File: src/rtl/hack_cpu_stall.sv
// ---------------------------------------------------------------------------
// hack_cpu_stall
//   Hack CPU core with a configurable data width, a data-memory req/ready
//   handshake that inserts wait states, signed LT/EQ/GT jump decode and a
//   retired-instruction counter. The instruction ROM is combinational and
//   addressed by pc. The data RAM/MMIO sits behind addressM/outM/inM.
//
// Ports
//   clk          in   sole clock, rising edge
//   rst          in   synchronous active-high reset
//   instruction  in   ROM word at address pc (valid in the same cycle)
//   inM          in   RAM read data, sampled when mem_req && mem_ready
//   mem_ready    in   RAM accepts or completes the current access this cycle
//   outM         out  ALU result (combinational), also the RAM write data
//   addressM     out  RAM address, which is the low bits of A
//   mem_req      out  the current C-instruction reads M or writes M
//   writeM       out  the current C-instruction writes M
//   pc           out  address of the current instruction
//   stall        out  mem_req && !mem_ready
//   illegal      out  sticky flag for opcodes 100/101/110 in instr[15:13]
//   retired      out  number of retired instructions, wraps
// ---------------------------------------------------------------------------
module hack_cpu_stall #(
    parameter int DATA_W = 16,
    parameter int ADDR_W = 15,
    parameter int PC_W   = 15,
    parameter int CNT_W  = 32
) (
    input  logic              clk,
    input  logic              rst,
    input  logic [15:0]       instruction,
    input  logic [DATA_W-1:0] inM,
    input  logic              mem_ready,
    output logic [DATA_W-1:0] outM,
    output logic [ADDR_W-1:0] addressM,
    output logic              mem_req,
    output logic              writeM,
    output logic [PC_W-1:0]   pc,
    output logic              stall,
    output logic              illegal,
    output logic [CNT_W-1:0]  retired
);

    typedef enum logic {
        S_EXEC = 1'b0,
        S_WAIT = 1'b1
    } state_t;

    state_t state_q;

    logic [DATA_W-1:0] a_q, a_d;
    logic [DATA_W-1:0] d_q, d_d;
    logic [PC_W-1:0]   pc_q, pc_d;
    logic [CNT_W-1:0]  ret_q, ret_d;
    logic              ill_q, ill_d;

    // ---------------- decode ----------------
    logic       is_a_instr;
    logic       is_c_instr;
    logic       is_bad_instr;
    logic       use_m;
    logic [5:0] alu_ctrl;
    logic       dest_a, dest_d, dest_m;
    logic [2:0] jump_bits;

    assign is_a_instr   = ~instruction[15];
    assign is_c_instr   = &instruction[15:13];
    assign is_bad_instr = instruction[15] & ~is_c_instr;
    assign use_m        = instruction[12];
    assign alu_ctrl     = instruction[11:6];
    assign dest_a       = instruction[5];
    assign dest_d       = instruction[4];
    assign dest_m       = instruction[3];
    assign jump_bits    = instruction[2:0];

    // ---------------- ALU ----------------
    logic [DATA_W-1:0] alu_x, alu_y, alu_out;
    logic              alu_zr, alu_ng;

    always_comb begin
        alu_x = d_q;
        if (alu_ctrl[5]) alu_x = '0;
        if (alu_ctrl[4]) alu_x = ~alu_x;
        alu_y = use_m ? inM : a_q;
        if (alu_ctrl[3]) alu_y = '0;
        if (alu_ctrl[2]) alu_y = ~alu_y;
        alu_out = alu_ctrl[1] ? (alu_x + alu_y) : (alu_x & alu_y);
        if (alu_ctrl[0]) alu_out = ~alu_out;
    end

    assign alu_zr = (alu_out == '0);
    assign alu_ng = alu_out[DATA_W-1];

    logic jump_taken;
    assign jump_taken = (jump_bits[2] & alu_ng) |
                        (jump_bits[1] & alu_zr) |
                        (jump_bits[0] & ~alu_ng & ~alu_zr);

    // ---------------- memory handshake ----------------
    logic mem_req_w;
    logic retire_en;

    assign mem_req_w = is_c_instr & (use_m | dest_m);

    // In WAIT the same instruction is still presented, so the access
    // completes (and the instruction retires) on the first mem_ready.
    assign retire_en = (state_q == S_WAIT) ? mem_ready : ~(mem_req_w & ~mem_ready);

    // ---------------- next architectural state ----------------
    always_comb begin
        a_d   = a_q;
        d_d   = d_q;
        pc_d  = pc_q;
        ret_d = ret_q;
        ill_d = ill_q;
        if (retire_en) begin
            ret_d = ret_q + CNT_W'(1);
            pc_d  = pc_q + PC_W'(1);
            if (is_a_instr) begin
                a_d = {{(DATA_W-15){1'b0}}, instruction[14:0]};
            end else if (is_c_instr) begin
                // Jump target uses A as it was before this instruction.
                if (jump_taken) pc_d = a_q[PC_W-1:0];
                if (dest_a)     a_d  = alu_out;
                if (dest_d)     d_d  = alu_out;
            end else begin
                ill_d = 1'b1;
            end
        end
    end

    always_ff @(posedge clk) begin
        if (rst) begin
            state_q <= S_EXEC;
            a_q     <= '0;
            d_q     <= '0;
            pc_q    <= '0;
            ret_q   <= '0;
            ill_q   <= 1'b0;
        end else begin
            a_q   <= a_d;
            d_q   <= d_d;
            pc_q  <= pc_d;
            ret_q <= ret_d;
            ill_q <= ill_d;
            case (state_q)
                S_EXEC:  state_q <= (mem_req_w && !mem_ready) ? S_WAIT : S_EXEC;
                S_WAIT:  state_q <= mem_ready ? S_EXEC : S_WAIT;
                default: state_q <= S_EXEC;
            endcase
        end
    end

    // ---------------- outputs ----------------
    assign outM     = alu_out;
    assign addressM = a_q[ADDR_W-1:0];
    assign mem_req  = mem_req_w;
    assign writeM   = is_c_instr & dest_m;
    assign pc       = pc_q;
    assign stall    = mem_req_w & ~mem_ready;
    assign illegal  = ill_q;
    assign retired  = ret_q;

endmodule

File: config.mk
export PLATFORM = asap7
export DESIGN_NAME = hack_cpu_stall
export DESIGN_NICKNAME = d
export VERILOG_FILES = /design/src/rtl/hack_cpu_stall.sv
export SDC_FILE = /design/constraint.sdc
export NUM_CORES = 1
export LEC_CHECK = 0
export BUFFER_PORTS_ARGS = -buffer_cell BUFx4_ASAP7_75t_R
export CAP_MARGIN = 20
export CORE_MARGIN = 1.2
export CORE_UTILIZATION = 41
export CORNER = TC
export DETAILED_ROUTE_END_ITERATION = 10
export PLACE_DENSITY_LB_ADDON = 0.2
export SYNTH_ARGS = -nofsm -noshare
export SYNTH_HDL_FRONTEND = slang
export SYNTH_SLANG_ARGS = --single-unit
File: constraint.sdc
# times in ps, capacitances in fF
create_clock -name clk -period 2060 [get_ports clk]
set_clock_uncertainty 10 [all_clocks]
set_input_delay 103 -clock clk [delete_from_list [all_inputs] [get_ports clk]]
set_output_delay 103 -clock clk [all_outputs]
set_load 5 [all_outputs]
File: asap7_excerpts/config.mk
# From asap7/config.mk (excerpt)
# The design's config.mk overrides what is set with ?=.
export DONT_USE_CELLS          = *x1p*_ASAP7* *xp*_ASAP7*
export DONT_USE_CELLS          += SDF* ICG*
export IO_PLACER_H             ?= M4
export IO_PLACER_V             ?= M5
export PLACE_DENSITY ?= 0.60
export MIN_ROUTING_LAYER       ?= M2
export MIN_CLK_ROUTING_LAYER   ?= M4
export MAX_ROUTING_LAYER       ?= M7
File: asap7_excerpts/tech.lef
# From asap7/lef/asap7_tech_1x_201209.lef (excerpt)
LAYER M2
  TYPE ROUTING ;
  DIRECTION HORIZONTAL ;
  WIDTH 0.018 ;
  PITCH 0.045 0.036 ;
END M2
LAYER M3
  TYPE ROUTING ;
  DIRECTION VERTICAL ;
  PITCH 0.036 ;
  WIDTH 0.018 ;
END M3
LAYER M4
  TYPE ROUTING ;
  DIRECTION HORIZONTAL ;
  PITCH 0.048 ;
  WIDTH 0.024 ;
END M4
LAYER M5
  TYPE ROUTING ;
  DIRECTION VERTICAL ;
  PITCH 0.048 ;
  WIDTH 0.024 ;
END M5
LAYER M6
  TYPE ROUTING ;
  DIRECTION HORIZONTAL ;
  PITCH 0.064 ;
  WIDTH 0.032 ;
END M6
LAYER M7
  TYPE ROUTING ;
  DIRECTION VERTICAL ;
  PITCH 0.064 ;
  WIDTH 0.032 ;
  TYPE ROUTING ;
  DIRECTION VERTICAL ;
END M7
# From asap7/lef/asap7sc7p5t_28_R_1x_220121a.lef (excerpt)
SITE asap7sc7p5t
  CLASS CORE ;
  SIZE 0.054 BY 0.270 ;
END asap7sc7p5t
File: asap7_excerpts/setRC.tcl
# From asap7/setRC.tcl (excerpt)
# kohm/um and fF/um, for estimates until the routed wires are extracted.
set_layer_rc -layer M2 -resistance 4.62311E-02 -capacitance 1.84542E-01
set_layer_rc -layer M3 -resistance 3.63251E-02 -capacitance 1.53955E-01
set_layer_rc -layer M4 -resistance 2.03083E-02 -capacitance 1.89434E-01
set_layer_rc -layer M5 -resistance 1.93005E-02 -capacitance 1.71593E-01
set_layer_rc -layer M6 -resistance 1.18619E-02 -capacitance 1.76146E-01
set_layer_rc -layer M7 -resistance 1.25311E-02 -capacitance 1.47030E-01
set_wire_rc -signal -resistance 3.23151E-02 -capacitance 1.73323E-01
set_wire_rc -clock -resistance 5.13971E-02 -capacitance 1.44549E-01
File: asap7_excerpts/cells.lib
/* Parts of the Liberty data used for synthesis and timing (excerpt, values as in the source). It
   holds, for a selection of cell families, the type with the most instances after synthesis of the
   first run. Some cells of the worst setup path after synthesis of the first run are included.
   Delay tables are given for some arcs of that path. All files have the units and conditions of the
   first. Everything else is left out. */
/* asap7/lib/NLDM/asap7sc7p5t_AO_RVT_TT_nldm_211120.lib.gz */
library (asap7sc7p5t_AO_RVT_TT_nldm_211120) {
  delay_model : table_lookup;
  capacitive_load_unit (1,ff);
  leakage_power_unit : "1pW";
  time_unit : "1ps";
  voltage_unit : "1V";
  input_threshold_pct_fall : 50;
  input_threshold_pct_rise : 50;
  nom_temperature : 25;
  nom_voltage : 0.7;
  output_threshold_pct_fall : 50;
  output_threshold_pct_rise : 50;
  slew_lower_threshold_pct_fall : 10;
  slew_lower_threshold_pct_rise : 10;
  slew_upper_threshold_pct_fall : 90;
  slew_upper_threshold_pct_rise : 90;
  operating_conditions (PVT_0P7V_25C) {
    process : 1;
    temperature : 25;
    voltage : 0.7;
  }
  lu_table_template (delay_template_7x7_x1) {
    variable_1 : input_net_transition;
    variable_2 : total_output_net_capacitance;
  }
  cell (AOI21x1_ASAP7_75t_R) {
    area : 0.11664;
    pin (Y) {
      direction : output;
      function : "(!A1 * !B) + (!A2 * !B)";
      timing () {
        related_pin : "A1";
        timing_sense : negative_unate;
        timing_type : combinational;
        cell_fall (delay_template_7x7_x1) {
          index_1 ("5, 10, 20, 40, 80, 160, 320");
          index_2 ("0.36, 0.72, 1.44, 2.88, 5.76, 11.52, 23.04");
          values ( \
            "6.9247, 8.00895, 10.1289, 14.2799, 22.5099, 38.838, 71.5147", \
            "8.50124, 9.59464, 11.6793, 15.8575, 24.0835, 40.409, 73.1227", \
            "10.8871, 12.3065, 14.8763, 19.2206, 27.3657, 43.7184, 76.4218", \
            "13.9507, 15.9235, 19.3821, 25.0564, 34.2292, 50.5157, 82.9706", \
            "17.9599, 20.5863, 25.2465, 32.6864, 45.0458, 64.0724, 96.4819", \
            "23.1879, 26.6457, 32.806, 42.8356, 59.5936, 84.6131, 123.871", \
            "29.6373, 34.2868, 42.3219, 55.9951, 78.002, 112.476, 164.129" \
          );
        }
      }
    }
    pin (A1) {
      direction : input;
      capacitance : 1.11252;
    }
    pin (A2) {
      direction : input;
      capacitance : 0.963289;
    }
    pin (B) {
      direction : input;
      capacitance : 1.13437;
    }
  }
}
/* asap7/lib/NLDM/asap7sc7p5t_INVBUF_RVT_TT_nldm_220122.lib.gz */
library (asap7sc7p5t_INVBUF_RVT_TT_nldm_211120) {
  cell (BUFx2_ASAP7_75t_R) {
    area : 0.0729;
    leakage_power () {
      value : 136.426;
    }
    pin (Y) {
      direction : output;
      function : "A";
    }
    pin (A) {
      direction : input;
      capacitance : 0.534279;
    }
  }
  cell (INVx1_ASAP7_75t_R) {
    area : 0.04374;
    leakage_power () {
      value : 51.1588;
    }
    pin (Y) {
      direction : output;
      function : "!A";
    }
    pin (A) {
      direction : input;
      capacitance : 0.619928;
    }
  }
}
/* asap7/lib/NLDM/asap7sc7p5t_SEQ_RVT_TT_nldm_220123.lib */
library (asap7sc7p5t_SEQ_RVT_TT_nldm_220123) {
  cell (DFFHQNx1_ASAP7_75t_R) {
    area : 0.2916;
    leakage_power () {
      value : 229.737;
    }
    pin (QN) {
      direction : output;
      function : "IQN";
    }
    pin (CLK) {
      direction : input;
      capacitance : 0.474736;
    }
    pin (D) {
      direction : input;
      capacitance : 0.558822;
    }
    ff (IQN,IQNN) {
      clocked_on : "CLK";
      next_state : "!D";
    }
  }
}
/* asap7/lib/NLDM/asap7sc7p5t_SIMPLE_RVT_TT_nldm_211120.lib.gz */
library (asap7sc7p5t_SIMPLE_RVT_TT_nldm_211120) {
  lu_table_template (delay_template_7x7_x1) {
    variable_1 : input_net_transition;
    variable_2 : total_output_net_capacitance;
  }
  cell (NAND2x1_ASAP7_75t_R) {
    area : 0.08748;
    leakage_power () {
      value : 91.2355;
    }
    pin (Y) {
      direction : output;
      function : "(!A) + (!B)";
    }
    pin (A) {
      direction : input;
      capacitance : 0.990183;
    }
    pin (B) {
      direction : input;
      capacitance : 0.990331;
    }
  }
  cell (NAND3x1_ASAP7_75t_R) {
    area : 0.16038;
    pin (Y) {
      direction : output;
      function : "(!A) + (!B) + (!C)";
      timing () {
        related_pin : "C";
        timing_sense : negative_unate;
        timing_type : combinational;
        cell_rise (delay_template_7x7_x1) {
          index_1 ("5, 10, 20, 40, 80, 160, 320");
          index_2 ("0.72, 1.44, 2.88, 5.76, 11.52, 23.04, 46.08");
          values ( \
            "14.3308, 17.3499, 23.2327, 34.827, 57.7719, 103.452, 194.66", \
            "15.9856, 19.0814, 24.9986, 36.5961, 59.5413, 105.156, 196.358", \
            "19.6811, 22.6392, 28.6298, 40.2917, 63.1723, 108.762, 199.952", \
            "26.6235, 30.1082, 36.1532, 47.869, 70.7125, 116.105, 207.285", \
            "36.7988, 41.532, 49.5741, 63.0494, 86.2338, 131.619, 222.094", \
            "51.4997, 57.6009, 69.02, 86.9376, 115.85, 161.586, 252.405", \
            "73.8388, 82.1923, 96.8506, 121.216, 160.537, 220.187, 313.753" \
          );
        }
      }
    }
    pin (A) {
      direction : input;
      capacitance : 1.29358;
    }
    pin (B) {
      direction : input;
      capacitance : 1.26033;
    }
    pin (C) {
      direction : input;
      capacitance : 1.208;
    }
  }
  cell (XNOR2x2_ASAP7_75t_R) {
    area : 0.16038;
    leakage_power () {
      value : 236.537;
    }
    pin (Y) {
      direction : output;
      function : "(A * B) + (!A * !B)";
    }
    pin (A) {
      direction : input;
      capacitance : 0.972655;
    }
    pin (B) {
      direction : input;
      capacitance : 0.940348;
    }
  }
}
== Word level (Yosys, flattened, before mapping) ==
Cells that the tools add are included.

* $add $sub $neg: 3
* Eq/ne operators: 2
* Mux-type cells: 17
* Bitwise logic cells: 20
* Reduce and logical (&&, ||, !) cells: 7

{| class="wikitable"
|+ Operator list
! operator !! count
|-
| 16-bit 2-to-1 mux || 10
|-
| 16-bit NOT || 3
|-
| 15-bit 2-to-1 mux || 3
|-
| 32-bit by 1-bit adder with 32-bit output, second input constant || 1
|-
| 16-bit adder || 1
|-
| 16-bit bitwise AND || 1
|-
| 16-bit logical NOT || 1
|-
| 15-bit by 1-bit adder with 15-bit output, second input constant || 1
|-
| 3-bit AND reduction || 3
|-
| 1-bit bitwise AND || 7
|-
| 1-bit NOT || 6
|-
| 5-bit AND reduction || 1
|-
| 1-bit 2-to-1 mux || 3
|-
| 1-bit OR || 3
|-
| 2-bit by 1-bit inequality test with 1-bit output, second input constant || 1
|-
| 2-bit inequality test, second input constant || 1
|-
| 1-bit one-hot mux with 2 select lines || 1
|-
| 1-bit logical AND || 1
|-
| 1-bit logical NOT || 1
|}

* Flip-flop bits (word level): 81
* Input bits: 35
* Output and inout port bits: 82
* Word-level logic and storage cells: 55

== Longest topological paths before layout ==
Gate-level depths: netlist of the first run.

* Word-level depth: 15
* Gate-level depth with buffers: 21

== Worst setup path after synthesis of the first run ==
OpenSTA, ideal clock, no wires.

* Path kind: input-to-reg
* From: input port instruction[12]
* To: register pc_q[14] (netlist: pc[14])
* Setup time: 20.5 ps
* Data arrival time: 744.2 ps
* Required time: 2,029.5 ps
* Slack: 1,285.4 ps
* Stages on the path: 21
* Buffers on the path: 5
* Cells stage by stage: BUFx6f BUFx12f BUFx2 NAND2x1 AOI211x1 OR3x1 INVx1 FAx1 MAJx2 AOI21x1 AOI21x1 AND5x1 OR5x1 BUFx2 OR5x1 OR5x1 OA21x2 OA21x2 BUFx6f NAND3x1 AND4x2

* Longest elaborated chain between the ends: 15

{| class="wikitable"
|+ RTL lines
! what !! line !! source
|-
| from (decl) || 31 || <nowiki>input logic [15:0] instruction,</nowiki>
|-
| 16-bit 2-to-1 mux * || 84 || <nowiki>alu_y = use_m ? inM : a_q;</nowiki>
|-
| 16-bit 2-to-1 mux * || 85 || <nowiki>if (alu_ctrl[3]) alu_y = '0;</nowiki>
|-
| 16-bit NOT || 86 || <nowiki>if (alu_ctrl[2]) alu_y = ~alu_y;</nowiki>
|-
| 16-bit 2-to-1 mux * || 86 ||
|-
| 16-bit adder / 16-bit bitwise AND (equally long branches) || 87 || <nowiki>alu_out = alu_ctrl[1] ? (alu_x + alu_y) : (alu_x & alu_y);</nowiki>
|-
| 16-bit 2-to-1 mux * || 87 ||
|-
| 16-bit NOT || 88 || <nowiki>if (alu_ctrl[0]) alu_out = ~alu_out;</nowiki>
|-
| 16-bit 2-to-1 mux * || 88 ||
|-
| via outM[8] || 34 || <nowiki>output logic [DATA_W-1:0] outM,</nowiki>
|-
| 16-bit logical NOT * || 91 || <nowiki>assign alu_zr = (alu_out == '0);</nowiki>
|-
| 1-bit bitwise AND / 1-bit NOT (equally long branches) || 96, 97 ||
|-
| 1-bit OR / 1-bit bitwise AND (equally long branches) || 95, 97 ||
|-
| 1-bit OR * || 96 || <nowiki>(jump_bits[1] & alu_zr) |</nowiki>
|-
| 15-bit 2-to-1 mux * || 123 || <nowiki>if (jump_taken) pc_d = a_q[PC_W-1:0];</nowiki>
|-
| 15-bit 2-to-1 mux * || 121 || <nowiki>end else if (is_c_instr) begin</nowiki>
|-
| 15-bit 2-to-1 mux * || 119 || <nowiki>if (is_a_instr) begin</nowiki>
|-
| to (signal assigned) || 143 || <nowiki>pc_q <= pc_d;</nowiki>
|-
| to (decl) || 53 || <nowiki>logic [PC_W-1:0] pc_q, pc_d;</nowiki>
|}

The timed path passes the listed nets; every way through them passes the cells marked *.
A chain may end at the register's enable or synchronous reset.

== Worst setup path in the final report of the first run ==
* From: input port instruction[8]
* To: register pc_q[14] (netlist: pc[14])

* Longest elaborated chain between the ends: 12

{| class="wikitable"
|+ RTL lines
! what !! line
|-
| 16-bit 2-to-1 mux * || 86
|-
| 16-bit adder / 16-bit bitwise AND (equally long branches) || 87
|-
| 16-bit 2-to-1 mux * || 87
|-
| 16-bit NOT || 88
|-
| 16-bit 2-to-1 mux * || 88
|-
| 16-bit logical NOT / 1-bit NOT (equally long branches) || 91, 97
|-
| 1-bit bitwise AND (tied with other cells) || 96
|-
| 1-bit OR / 1-bit bitwise AND (equally long branches) || 95, 97
|-
| 1-bit OR * || 96
|-
| 15-bit 2-to-1 mux * || 123
|-
| 15-bit 2-to-1 mux * || 121
|-
| 15-bit 2-to-1 mux * || 119
|}

Every way passes the cells marked *; elsewhere a longest branch is shown, timed or not.

== Cells and area after synthesis of the first run, for the excerpt's cell types ==
{| class="wikitable"
|+ Instances and area
! cell type !! count !! total area (um2)
|-
| INVx1 || 86 || 3.762
|-
| DFFHQNx1 || 81 || 23.620
|-
| NAND2x1 || 77 || 6.736
|-
| XNOR2x2 || 75 || 12.028
|-
| BUFx2 || 51 || 3.718
|-
| AOI21x1 || 22 || 2.566
|-
| NAND3x1 || 4 || 0.642
|-
| types not in the excerpt (35) || 442 || 46.889
|-
| all cells || 838 || 99.960
|}

== Slew, load and delay along the worst setup path after synthesis of the first run ==
OpenSTA, ideal clock, no wires.

* Path kind: input-to-reg
* Input arrival: 103.0 ps

{| class="wikitable"
|+ Arc by arc
! cell type !! pins !! edges !! input slew (ps) !! fanout !! load capacitance (fF) !! arc delay (ps) !! output arrival (ps)
|-
| BUFx6f || A to Y || fall to fall || 0.0 || 7 || 6.44 || 16.7 || 119.7
|-
| BUFx12f || A to Y || fall to fall || 12.0 || 10 || 7.57 || 19.6 || 139.3
|-
| BUFx2 || A to Y || fall to fall || 9.7 || 10 || 7.90 || 32.0 || 171.3
|-
| NAND2x1 || A to Y || fall to rise || 30.6 || 3 || 2.01 || 24.8 || 196.0
|-
| AOI211x1 || A2 to Y || rise to fall || 28.5 || 1 || 0.55 || 20.8 || 216.9
|-
| OR3x1 || B to Y || fall to fall || 22.5 || 3 || 2.23 || 38.4 || 255.2
|-
| INVx1 || A to Y || fall to rise || 22.0 || 1 || 1.49 || 16.0 || 271.3
|-
| FAx1 || CI to CON || rise to fall || 18.7 || 4 || 3.10 || 32.5 || 303.8
|-
| MAJx2 || A to Y || fall to fall || 51.2 || 2 || 1.81 || 40.3 || 344.1
|-
| AOI21x1 || A2 to Y || fall to rise || 14.6 || 4 || 2.60 || 20.3 || 364.3
|-
| AOI21x1 || A1 to Y || rise to fall || 30.5 || 9 || 7.18 || 35.0 || 399.3
|-
| AND5x1 || E to Y || fall to fall || 51.3 || 1 || 0.51 || 38.0 || 437.3
|-
| OR5x1 || E to Y || fall to fall || 8.3 || 1 || 0.53 || 45.0 || 482.3
|-
| BUFx2 || A to Y || fall to fall || 14.8 || 4 || 6.53 || 31.5 || 513.8
|-
| OR5x1 || C to Y || fall to fall || 26.2 || 1 || 0.51 || 46.0 || 559.8
|-
| OR5x1 || E to Y || fall to fall || 14.7 || 2 || 1.65 || 53.0 || 612.8
|-
| OA21x2 || A1 to Y || fall to fall || 23.2 || 1 || 0.55 || 26.2 || 639.0
|-
| OA21x2 || A1 to Y || fall to fall || 8.5 || 4 || 2.88 || 28.2 || 667.2
|-
| BUFx6f || A to Y || fall to fall || 16.2 || 10 || 9.24 || 24.4 || 691.6
|-
| NAND3x1 || C to Y || fall to rise || 15.2 || 1 || 0.57 || 17.3 || 708.9
|-
| AND4x2 || D to Y || rise to rise || 18.6 || 1 || 0.56 || 35.3 || 744.2
|}

* Data arrival time: 744.2 ps
* Required time: 2,029.5 ps
* Slack: 1,285.4 ps

==> results of run 1 <==
cell usage in the layout, fill, tap and decap left out, types with 2 or more instances in the layout:
| cell | count |
|---|---|
| OA21x2 | 21 |
| AO211x2 | 5 |
| AO32x1 | 15 |
| XOR2x2 | 3 |
| AO221x1 | 6 |
| AOI22x1 | 3 |
| MAJx2 | 8 |
| AO21x1 | 41 |
| INVx1 | 85 |
| OAI21x1 | 19 |
| OA22x2 | 2 |
| OR4x1 | 25 |
| AO22x1 | 3 |
| OR3x1 | 41 |
| INVx6 | 3 |
| AND2x2 | 49 |
| AOI211x1 | 13 |
| XNOR2x2 | 75 |
| AND4x1 | 6 |
| BUFx4 | 125 |
| NOR3x1 | 6 |
| OA31x2 | 2 |
| AND3x1 | 27 |
| AO31x2 | 2 |
| NOR2x1 | 36 |
| INVx2 | 2 |
| NAND2x1 | 77 |
| OR2x2 | 40 |
| OAI22x1 | 2 |
| AOI21x1 | 22 |
| OA211x2 | 43 |
| OR5x1 | 8 |
| NAND3x1 | 4 |
| DFFHQNx1 | 81 |
sequential cells by signal, summed over array words and instances, names as in the netlist:
signal   flops
retired     32
a_q         16
d_q         16
pc          15
illegal      1
state_q      1
routing by layer:
| layer | routed length (um) | share of wire (%) | vias up | global-route usage, % |
|---|---|---|---|---|
| M1 | - | - | 2999 | - |
| M6 | 0 | 0 | 0 | 0 |
| M2 | 1010 | 42 | 4218 | 21.4 |
| M5 | 77 | 3.2 | 0 | 2.10 |
| M3 | 1120 | 46 | 372 | 16.7 |
| M4 | 207 | 8.6 | 76 | 3.01 |
| M7 | 0 | 0 | - | 0 |
critical path, delay by kind of cell:
family	cells	cell delay, ps
AND/OR/NAND/NOR	7	325
buffers and inverters	3	104
adder cells (fa/ha/maj)	2	77
AO/OA/AOI/OAI	5	198
cell type report:
class                           instances  area share [%]
Clock inverter                          6            1.01
Tap cell                              114            2.94
Timing Repair Buffer                  117            10.6
Sequential cell                        81            20.9
Inverter                               87            3.40
Clock buffer                           10            1.20
Multi-Input combinational cell        610            60.0
metrics by stage:
step           setup slack, ps  instance area, um2  cells
5_1_grt                   1264                 113   1025
3_3_place_gp              1218                 110   1009
2_1_floorplan             1285                 100    838
4_1_cts                   1287                 113   1025
6_report                  1277                 113   1025
3_5_place_dp              1211                 110   1009
power breakdown:
group | total [mW] | internal, mW | switching, mW | leakage [nW]
clock network | 0.0356 | 0.0151 | 0.0205 | 2.81
logic | 0.0645 | 0.0290 | 0.0354 | 81.4
registers | 0.0506 | 0.0487 | 0.00185 | 17.9
total | 0.151 | 0.0928 | 0.0577 | 102
synthesized netlist by cell type, drive strengths merged (3+ instances only):
cell and number:
AO221 6, NAND3 4, AO22 3, BUF 60, OR5 8, OA21 21
AO32 15, AOI21 22, AOI22 3, AND2 50, XOR2 3, OR4 25
AO211 5, DFFHQN 81, AOI211 13, OR2 40, OR3 41, NOR3 6
AND4 7, XNOR2 76, OAI21 19, NAND2 77, OA211 43, AO21 41
AND3 27, MAJ 8, INV 87, NOR2 36
kinds of logic (layout without fill, tap and decap cells):
| group | count (synthesis) | in the layout | synth area share (%) |
|---|---|---|---|
| buffers and inverters | 147 | 220 | 8.62 |
| AND/OR/NAND/NOR | 322 | 322 | 29.7 |
| adder cells (fa/ha/maj) | 9 | 9 | 1.25 |
| XOR/XNOR | 79 | 79 | 12.7 |
| AO/OA/AOI/OAI | 200 | 200 | 24.1 |
| flip-flops | 81 | 81 | 23.6 |
worst paths after layout:
path | start | end | slack (ps) | cells after the start
setup reg to reg | d_q[0]$_SDFFE_PP0P_ | pc[14]$_SDFFE_PP0P_ | 1318 | 16
hold / removal | a_q[1]$_SDFFE_PP0P_ | a_q[1]$_SDFFE_PP0P_ | 53 | 1
setup / recovery | instruction[8] | pc[14]$_SDFFE_PP0P_ | 1277 | 17
hold reg to reg | a_q[1]$_SDFFE_PP0P_ | a_q[1]$_SDFFE_PP0P_ | 53 | 1
==> results by group, run 1 <==
Finish
  • Multi-input gate area: 67.7 um2
  • Fillers: 1303
  • Share of cells above drive strength 1: 42.6%
  • Nets: 942
  • Register area: 23.6 um2
  • Fin util: 47.2%
  • Area Growth Syn to Fin: 13.0%
  • Antenna diode count: 0

Floorplanning
  • Initial core utilization: 41.8%
  • DIE HEIGHT: 18.0 um
  • Die X: 18.0 um
  • Num ports: 117
  • Rows: 57
  • Core Footprint: 239 um2
  • Die area: 325 um2

Detailed routing
  • Routed via count: 7665
  • Drt drc: 0
  • Final Routed Wirelength: 2410 um
  • Starting DRT DRC Count: 204
  • Via density: 7.48
  • Routed wire per std cell: 2.35 um
  • TritonRoute pass-1 iters: 3
  • Antenna Violating Nets Remaining: 0

Setup path
  • Most common cell on crit path: OR5x1
  • Crit path DAT: 826 ps
  • Crit Path Max Fanout: 31
  • Capturing element type of the critical path: flop
  • Critical path's slowest cell: OA21x2
  • Data required time of the critical path: 2103 ps
  • Critical path type: in -> reg
  • Crit-path cells: BUFx4 > INVx2 > AO22x1 > OR3x1 > INVx1 > FAx1 > MAJx2 > AOI21x1 > AOI21x1 > AND5x1 > OR5x1 > OR5x1 > OR5x1 > OA21x2 > OA21x2 > NAND3x1 > AND4x2
  • Worst path max stage delay: 64 ps
  • Worst Setup Start Kind: input port

Timing
  • Final Slew Violations: 0
  • RSZ-0062 raised after global routing: false
  • Final setup fails: 0
  • Final Critical Period: 783 ps
  • Relative slew margins: 34.9%
  • Worst Tran Pin Value: 208 ps
  • Hold WS: 52.7 ps
  • Tcrit/Tclk final: 38.0%
  • Total negative slack: 0 ps
  • Hold Vio Cnt, Final: 0
  • Max Clk Rate: 1280 MHz

Synthesis
  • Syn_nets: 874
  • Synth area leader: DFFHQNx1
  • Yosys top cell area share: 23.6%
  • Main flop type after synthesis: DFFHQNx1
  • Sequential area share after synthesis: 23.6%
  • Syn Area/Cell: 0.119 um2
  • Distinct cells, synth: 42
  • Top post-synthesis cells by area: DFFHQNx1 (24%), XNOR2x2 (12%), NAND2x1 (6.7%), OA211x2 (5.0%), AND2x2 (4.3%)
  • Yosys warns: 1
  • Cell count after synthesis: 838
  • Flops & latches, synth: 81
  • Synth Cell Area: 100 um2
  • Share of flip-flops with an asynchronous set or reset: 0%

Global route
  • Largest net degree at the start of global routing: 64
  • Overflow after GRT: 0
  • First-pass GRT wire length: 3650 um
  • Total track usage: 8.85%
  • Number of global-route vias before repair: 6854

Placement
  • GPL Wtd Cong: 0.572
  • DP Wirelength: 1810 um
  • Port Buffer Count: 116

Clock network
  • CTS Sinks: 81
  • Cts bufs inserted: 9
  • Clock buffer depth: 2
  • Post-CTS setup buffers: 0
  • Clock transition at path regs: 32 ps
  • CTS Hold Buffers Added: 0
  • H-Tree Level Count: 3
  • CTS tree: built
  • Clock latency on the worst-skew pair: 69 ps
  • Post-CTS sizing: 0
  • Clk root buf: BUFx4

Hold path
  • Hold Crit Class: reg -> reg

Flow run
  • Max-Cap Viols: 0

Status
  • Status: finished clean

Power and ir drop
  • Overall Power: 0.151 mW
  • Leakage: 102 nW
  • Max IR drop VDD: 510 uV
  • Pwr Density: 1330 nW/um2
Note: power is estimated with default switching activity, not from simulation.
==> run 2: changes to the inputs <==
clock period = 710 ps   (was 2060 ps; I/O delays follow)
==> run 2 against run 1 <==
Flip-flop and latch count stayed put. Cell area is 1.8% higher. Wire length is 2.1% higher. Register-to-register slack worse by 1300 ps. Power grew to 2.9 times the previous value. Setup slack worse by 1200 ps. Via count is 0.76% higher. Non-clock buffer count is 19 higher. Sequential power grew to 2.9 times the previous value. Critical path depth stayed put. Critical path type is now reg -> reg. Critical endpoint is now pc[11]$_SDFFE_PP0P_. Highest routed layer unchanged.
==> results by group, run 2 (synthesis gave the netlist of run 1 again) <==
Finish
  • Commonest cells after routing, fill and taps aside: BUFx4 (125), INVx1 (85), DFFHQNx1 (81) (unchanged)
  • Nets: 961 (was 942)
  • Commonest non-fill, non-tap cell in the layout: BUFx4 (unchanged)
  • Cell area after layout: 115 um2 (was 113 um2)
  • Share of cells above drive strength 1: 43.8% (was 42.6%)
  • Antenna diode count: 0 (unchanged)
  • Area Growth Syn to Fin: 15.0% (was 13.0%)
  • Largest register FFs: 32 (unchanged)
  • Fillers: 1283 (was 1303)

Setup path
  • Most common cell on crit path: OR5x1 (unchanged)
  • Crit-path leading delay family: simple AND/OR/NAND/NOR gates (unchanged)
  • Critical path's slowest cell: DFFHQNx1 (was OA21x2)
  • Critical path type: reg -> reg (was in -> reg)
  • Crit path buffers/inverters: 2 (was 3)
  • Crit Path Max Fanout: 15 (was 31)
  • Crit-path cells: OR3x1 > AO22x1 > OR3x1 > INVx1 > FAx1 > MAJx2 > AOI21x1 > AO221x1 > XNOR2x2 > OR5x1 > OR5x1 > OR5x1 > OA21x2 > OA21x2 > BUFx6f > AO32x1 > OR2x2 (was BUFx4 > INVx2 > AO22x1 > OR3x1 > INVx1 > FAx1 > MAJx2 > AOI21x1 > AOI21x1 > AND5x1 > OR5x1 > OR5x1 > OR5x1 > OA21x2 > OA21x2 > NAND3x1 > AND4x2)
  • Crit path DAT: 733 ps (was 826 ps)
  • Setup slack, reg-to-reg: 34 ps (was 1318 ps)
  • Capturing element type of the critical path: flop (unchanged)
  • Worst path max stage delay: 67 ps (was 64 ps)
  • Worst Setup Start Kind: flop (was input port)
  • Data required time of the critical path: 767 ps (was 2103 ps)

Detailed routing
  • Drt drc: 0 (unchanged)
  • Wire length on M4: 192 um (was 207 um)
  • TritonRoute pass-1 iters: 4 (was 3)
  • Via density: 7.40 (was 7.48)
  • Final Routed Wirelength: 2460 um (was 2410 um)
  • Antenna Violating Nets Remaining: 0 (unchanged)
  • Routed M2 length: 1020 um (was 1010 um)
  • Routed via count: 7723 (was 7665)
  • Routed wire per std cell: 2.35 um (about the same)
  • Max Used Layer: M5 (unchanged)
  • M3 Routed Length: 1160 um (was 1120 um)
  • Starting DRT DRC Count: 184 (was 204)

Timing
  • Total negative slack: 0 ps (unchanged)
  • Final setup fails: 0 (unchanged)
  • Final Critical Period: 676 ps
  • Max Clk Rate: 1480 MHz
  • Final Slew Violations: 0 (unchanged)
  • Relative slew margins: 35.0% (was 34.9%)
  • Worst Tran Pin Value: 208 ps (about the same)
  • RSZ-0062 raised after global routing: false (unchanged)
  • Hold Vio Cnt, Final: 0 (unchanged)
  • Tcrit/Tclk final: 95.2%

Floorplanning
  • Die area: 325 um2 (unchanged)
  • Die X: 18.0 um (unchanged)
  • Rows: 57 (unchanged)
  • Num ports: 117 (unchanged)
  • Core Footprint: 239 um2 (unchanged)
  • DIE HEIGHT: 18.0 um (unchanged)
  • Initial core utilization: 41.8% (unchanged)

Power and ir drop
  • Pint: 0.273 mW (was 0.0928 mW)
  • Leakage: 104 nW (was 102 nW)
  • Max IR drop VDD: 1130 uV (was 510 uV)
  • Comb pwr share: 43.3% (was 42.8%)
  • Switch share: 38.3% (about the same)
  • P_sw: 0.169 mW (was 0.0577 mW)
  • Clock power share: 23.5% (was 23.6%)
  • Sequential share of power: 33.2% (was 33.6%)
  • Pwr Density: 3840 nW/um2 (was 1330 nW/um2)

Global route
  • First-pass GRT wire length: 3750 um (was 3650 um)
  • Total track usage: 9.05% (was 8.85%)
  • Overflow after GRT: 0 (unchanged)
  • Largest net degree at the start of global routing: 64 (unchanged)
  • Number of global-route vias before repair: 7099 (was 6854)

Clock network
  • Clock buffer depth: 2 (unchanged)
  • Post-CTS sizing: 0 (unchanged)
  • Clk root buf: BUFx4 (unchanged)
  • CTS Sinks: 81 (unchanged)
  • CTS tree: built (unchanged)
  • Clock latency on the worst-skew pair: 70 ps (was 69 ps)
  • Clock transition at path regs: 30 ps (was 32 ps)
  • H-Tree Level Count: 3 (unchanged)
  • Cts bufs inserted: 9 (unchanged)

Placement
  • DP Area: 112 um2 (was 110 um2)
  • Port Buffer Count: 116 (unchanged)
  • DP Wirelength: 1890 um (was 1810 um)
  • GPL Wtd Cong: 0.572 (unchanged)

Status
  • Status: finished clean (unchanged)

Hold path
  • Hold Crit Class: in -> reg (was reg -> reg)

Flow run
  • Max-Cap Viols: 0 (unchanged)
==> run 2: changes by cell type in the layout (fill, tap and decap cells not counted), sizes merged <==
cell     previous run  this run
INV                91        89
CKINVDC             2         4
BUF               127       146
==> run 2: stage by stage <==
stage                     setup WS [ps]  util [%]  power (mW)  cells  hold slack, ps
after global routing               15.9      48.0       0.457   1044            6.00
final                              33.9      48.0       0.442   1044            9.26
after detailed placement           26.5      46.7       0.344   1024            52.0
after global placement             34.6      46.7       0.345   1024            52.3
after CTS                          37.9      48.0       0.445   1044            6.47
after floorplan                    2.86         -       0.302    838            44.0
==> run 2: final cells by class <==
class	count	area, um2	share of cell area (%)
flip-flops and latches	81	23.6	20.5
multi-input cells	610	67.7	58.9
clock inverters	6	1.55	1.34
inverters	87	3.83	3.33
repair buffers	136	13.6	11.8
well taps	114	3.32	2.89
clock buffers	10	1.36	1.18
==> run 2: timing repair <==
item	CTS	global route
endpoints found under the hold margin	11	0
hold buffers	4	0
setup buffers	0	0
==> run 2: power by group through the flow <==
stage | Clock (mW) | Sequential (mW) | Combinational [mW]
final | 0.104 | 0.147 | 0.191
after global routing | 0.110 | 0.147 | 0.200
after CTS | 0.105 | 0.147 | 0.193
after detailed placement | 0 | 0.153 | 0.192
after global placement | 0 | 0.153 | 0.192
after floorplan | 0 | 0.152 | 0.150
==> run 2: worst min-delay path, cell delays in order <==
cell and delay, ps:
BUFx4 22, INVx1 9, OA211x2 27, AOI211x1 10
==> run 2: worst paths after layout <==
check                       from             endpoint  depth (start not counted)
max reg2reg  d_q[0]$_SDFFE_PP0P_  pc[11]$_SDFFE_PP0P_                         17
min               instruction[4]  a_q[4]$_SDFFE_PP0P_                          4
min reg2reg  a_q[7]$_SDFFE_PP0P_  a_q[7]$_SDFFE_PP0P_                          1
max          d_q[0]$_SDFFE_PP0P_  pc[11]$_SDFFE_PP0P_                         17
==> run 2: layer usage <==
metal	global-route usage [%]	up-vias
M3	17.7	358
M2	21.4	4246
M4	2.68	82
M5	2.33	0
M7	0	-
M1	-	3037
M6	0	0
==> run 3: changes to the inputs <==
MAX_ROUTING_LAYER = M5   (was not set)
TNS_END_PERCENT = 100   (was not set)
clock period = 835 ps   (was 710 ps; I/O delays follow)
==> run 3 against run 2 <==
Sequential share of layout area rose by 0.32 points. First-iteration DRC count fell by 42%. Register-to-register slack improved by 63 ps. Critical path depth did not move. Combinational power fell by 16%. Cell area fell by 1.5%. Sequential power fell by 15%. Clock-buffer cell count rose by 4. Flip-flop and latch count did not move. Global-route usage rose by 2.5 points. Hold slack improved by 0.83 ps. Critical path type unchanged.
==> results by group, run 3 (synthesis gave the netlist of run 1 again) <==
Finish
  • Antenna diode count: 0 (unchanged)
  • Commonest cells after routing, fill and taps aside: BUFx4 (125), INVx1 (85), DFFHQNx1 (81) (unchanged)
  • Commonest non-fill, non-tap cell in the layout: BUFx4 (unchanged)
  • Share of cells above drive strength 1: 42.8% (was 43.8%)
  • Largest register FFs: 32 (unchanged)
  • Nets: 947 (was 961)
  • Area Growth Syn to Fin: 13.3% (was 15.0%)
  • Fillers: 1282 (was 1283)

Flow run
  • Max-Cap Viols: 0 (unchanged)

Detailed routing
  • Routed via count: 7599 (was 7723)
  • Final Routed Wirelength: 2390 um (was 2460 um)
  • Routed wire per std cell: 2.32 um (was 2.35 um)
  • Antenna Violating Nets Remaining: 0 (unchanged)
  • Via density: 7.38 (was 7.40)
  • Starting DRT DRC Count: 106 (was 184)
  • Drt drc: 0 (unchanged)
  • TritonRoute pass-1 iters: 4 (unchanged)

Setup path
  • Crit path DAT: 790 ps (was 733 ps)
  • Critical path type: reg -> reg (unchanged)
  • Worst Setup Start Kind: flop (unchanged)
  • Capturing element type of the critical path: flop (unchanged)
  • Data required time of the critical path: 887 ps (was 767 ps)
  • Crit Path Max Fanout: 21 (was 15)

Clock network
  • H-Tree Level Count: 3 (unchanged)
  • Clock latency on the worst-skew pair: 66 ps (was 70 ps)
  • Clk root buf: BUFx4 (unchanged)
  • CTS Sinks: 81 (unchanged)
  • Clock buffer depth: 2 (unchanged)
  • Clock transition at path regs: 27 ps (was 30 ps)
  • CTS tree: built (unchanged)
  • Cts bufs inserted: 9 (unchanged)

Global route
  • Number of global-route vias before repair: 6915 (was 7099)
  • Largest net degree at the start of global routing: 64 (unchanged)
  • Overflow after GRT: 0 (unchanged)
  • Total track usage: 11.6% (was 9.05%)
  • First-pass GRT wire length: 3690 um (was 3750 um)

Floorplanning
  • DIE HEIGHT: 18.0 um (unchanged)
  • Num ports: 117 (unchanged)
  • Die X: 18.0 um (unchanged)
  • Core Footprint: 239 um2 (unchanged)
  • Rows: 57 (unchanged)
  • Die area: 325 um2 (unchanged)
  • Initial core utilization: 41.8% (unchanged)

Power and ir drop
  • P_sw: 0.133 mW (was 0.169 mW)
  • Leakage: 103 nW (was 104 nW)
  • Sequential share of power: 33.5% (was 33.2%)
  • Comb pwr share: 42.7% (was 43.3%)
  • Pwr Density: 3300 nW/um2 (was 3840 nW/um2)
  • Pint: 0.241 mW (was 0.273 mW)
  • Max IR drop VDD: 1060 uV (was 1130 uV)
  • Switch share: 35.6% (was 38.3%)
  • Clock power share: 23.8% (was 23.5%)

Placement
  • GPL Wtd Cong: 0.629 (was 0.572)
  • DP Wirelength: 1840 um (was 1890 um)
  • Port Buffer Count: 116 (unchanged)

Timing
  • Final setup fails: 0 (unchanged)
  • Tcrit/Tclk final: 88.4% (was 95.2%)
  • Max Clk Rate: 1350 MHz (was 1480 MHz)
  • Worst Tran Pin Value: 213 ps (was 208 ps)
  • Hold WS: 10.1 ps (was 9.26 ps)
  • Final Critical Period: 738 ps (was 676 ps)
  • Hold Vio Cnt, Final: 0 (unchanged)
  • Total negative slack: 0 ps (unchanged)
  • Final Slew Violations: 0 (unchanged)
  • Relative slew margins: 33.3% (was 35.0%)
  • RSZ-0062 raised after global routing: false (unchanged)

Hold path
  • Hold Crit Class: in -> reg (unchanged)

Status
  • Status: finished clean (unchanged)
==> run 3: critical path, stage by stage (launching register included) <==
cell and delay, ps:
DFFHQNx1 65, OR3x1 38, AO22x1 28, OR3x1 37
INVx1 17, FAx1 35, MAJx2 42, AOI21x1 22
AOI21x1 39, AND5x1 41, OR5x1 62, OR5x1 49
OR5x1 54, OA21x2 27, OA21x2 56, BUFx3 48
AO32x1 34, OR2x2 23
==> run 3: metal layers <==
metal  GRT usage, %  vias up  wire length (um)
M1                -     3008                 -
M2             21.2     4153               993
M3             17.4      358              1130
M4             2.69       80               195
M5             1.97        0                66
M6                -        0                 0
M7                -        -                 0
==> run 3: power by group through the flow <==
stage	Sequential (mW)	Clock, mW	Combinational, mW
4_1_cts	0.125	0.0905	0.161
3_3_place_gp	0.130	0	0.160
3_5_place_dp	0.130	0	0.160
5_1_grt	0.125	0.0941	0.167
2_1_floorplan	0.129	0	0.128
6_report	0.125	0.0889	0.160
==> run 3: metrics by stage <==
| stage | setup WS (ps) | instances | utilization (%) | power (mW) | area, um2 |
|---|---|---|---|---|---|
| after floorplan | 122 | 838 | - | 0.257 | 100 |
| after global placement | 84.8 | 1013 | 46.3 | 0.290 | 111 |
| after detailed placement | 74.1 | 1013 | 46.3 | 0.290 | 111 |
| after CTS | 96.9 | 1029 | 47.3 | 0.376 | 113 |
| after global routing | 77.1 | 1029 | 47.3 | 0.386 | 113 |
| final | 96.9 | 1029 | 47.3 | 0.373 | 113 |
==> run 3: path summary, 6_finish.rpt <==
path,cells past startpoint,slack [ps],end,from
setup / recovery,17,97,pc[6]$_SDFFE_PP0P_,d_q[0]$_SDFFE_PP0P_
hold / removal,3,10,pc[10]$_SDFFE_PP0P_,rst
setup reg to reg,17,97,pc[6]$_SDFFE_PP0P_,d_q[0]$_SDFFE_PP0P_
hold reg to reg,1,54,a_q[7]$_SDFFE_PP0P_,a_q[7]$_SDFFE_PP0P_
==> run 3: area by class of cell <==
class / count / area, um2 / share of cell area [%]
Clock inverter: 1 / 0.321 / 0.283
Multi-Input combinational cell: 610 / 67.7 / 59.8
Tap cell: 114 / 3.32 / 2.94
Inverter: 87 / 3.83 / 3.39
Clock buffer: 14 / 2.04 / 1.80
Sequential cell: 81 / 23.6 / 20.9
Timing Repair Buffer: 122 / 12.3 / 10.9
==> run 3: timing repair <==
item,in CTS,in global routing
setup buffers,0,0
endpoints found under the hold margin,10,0
hold buffers,1,0
endpoints found under the setup margin,0,0
gates resized for setup,0,0
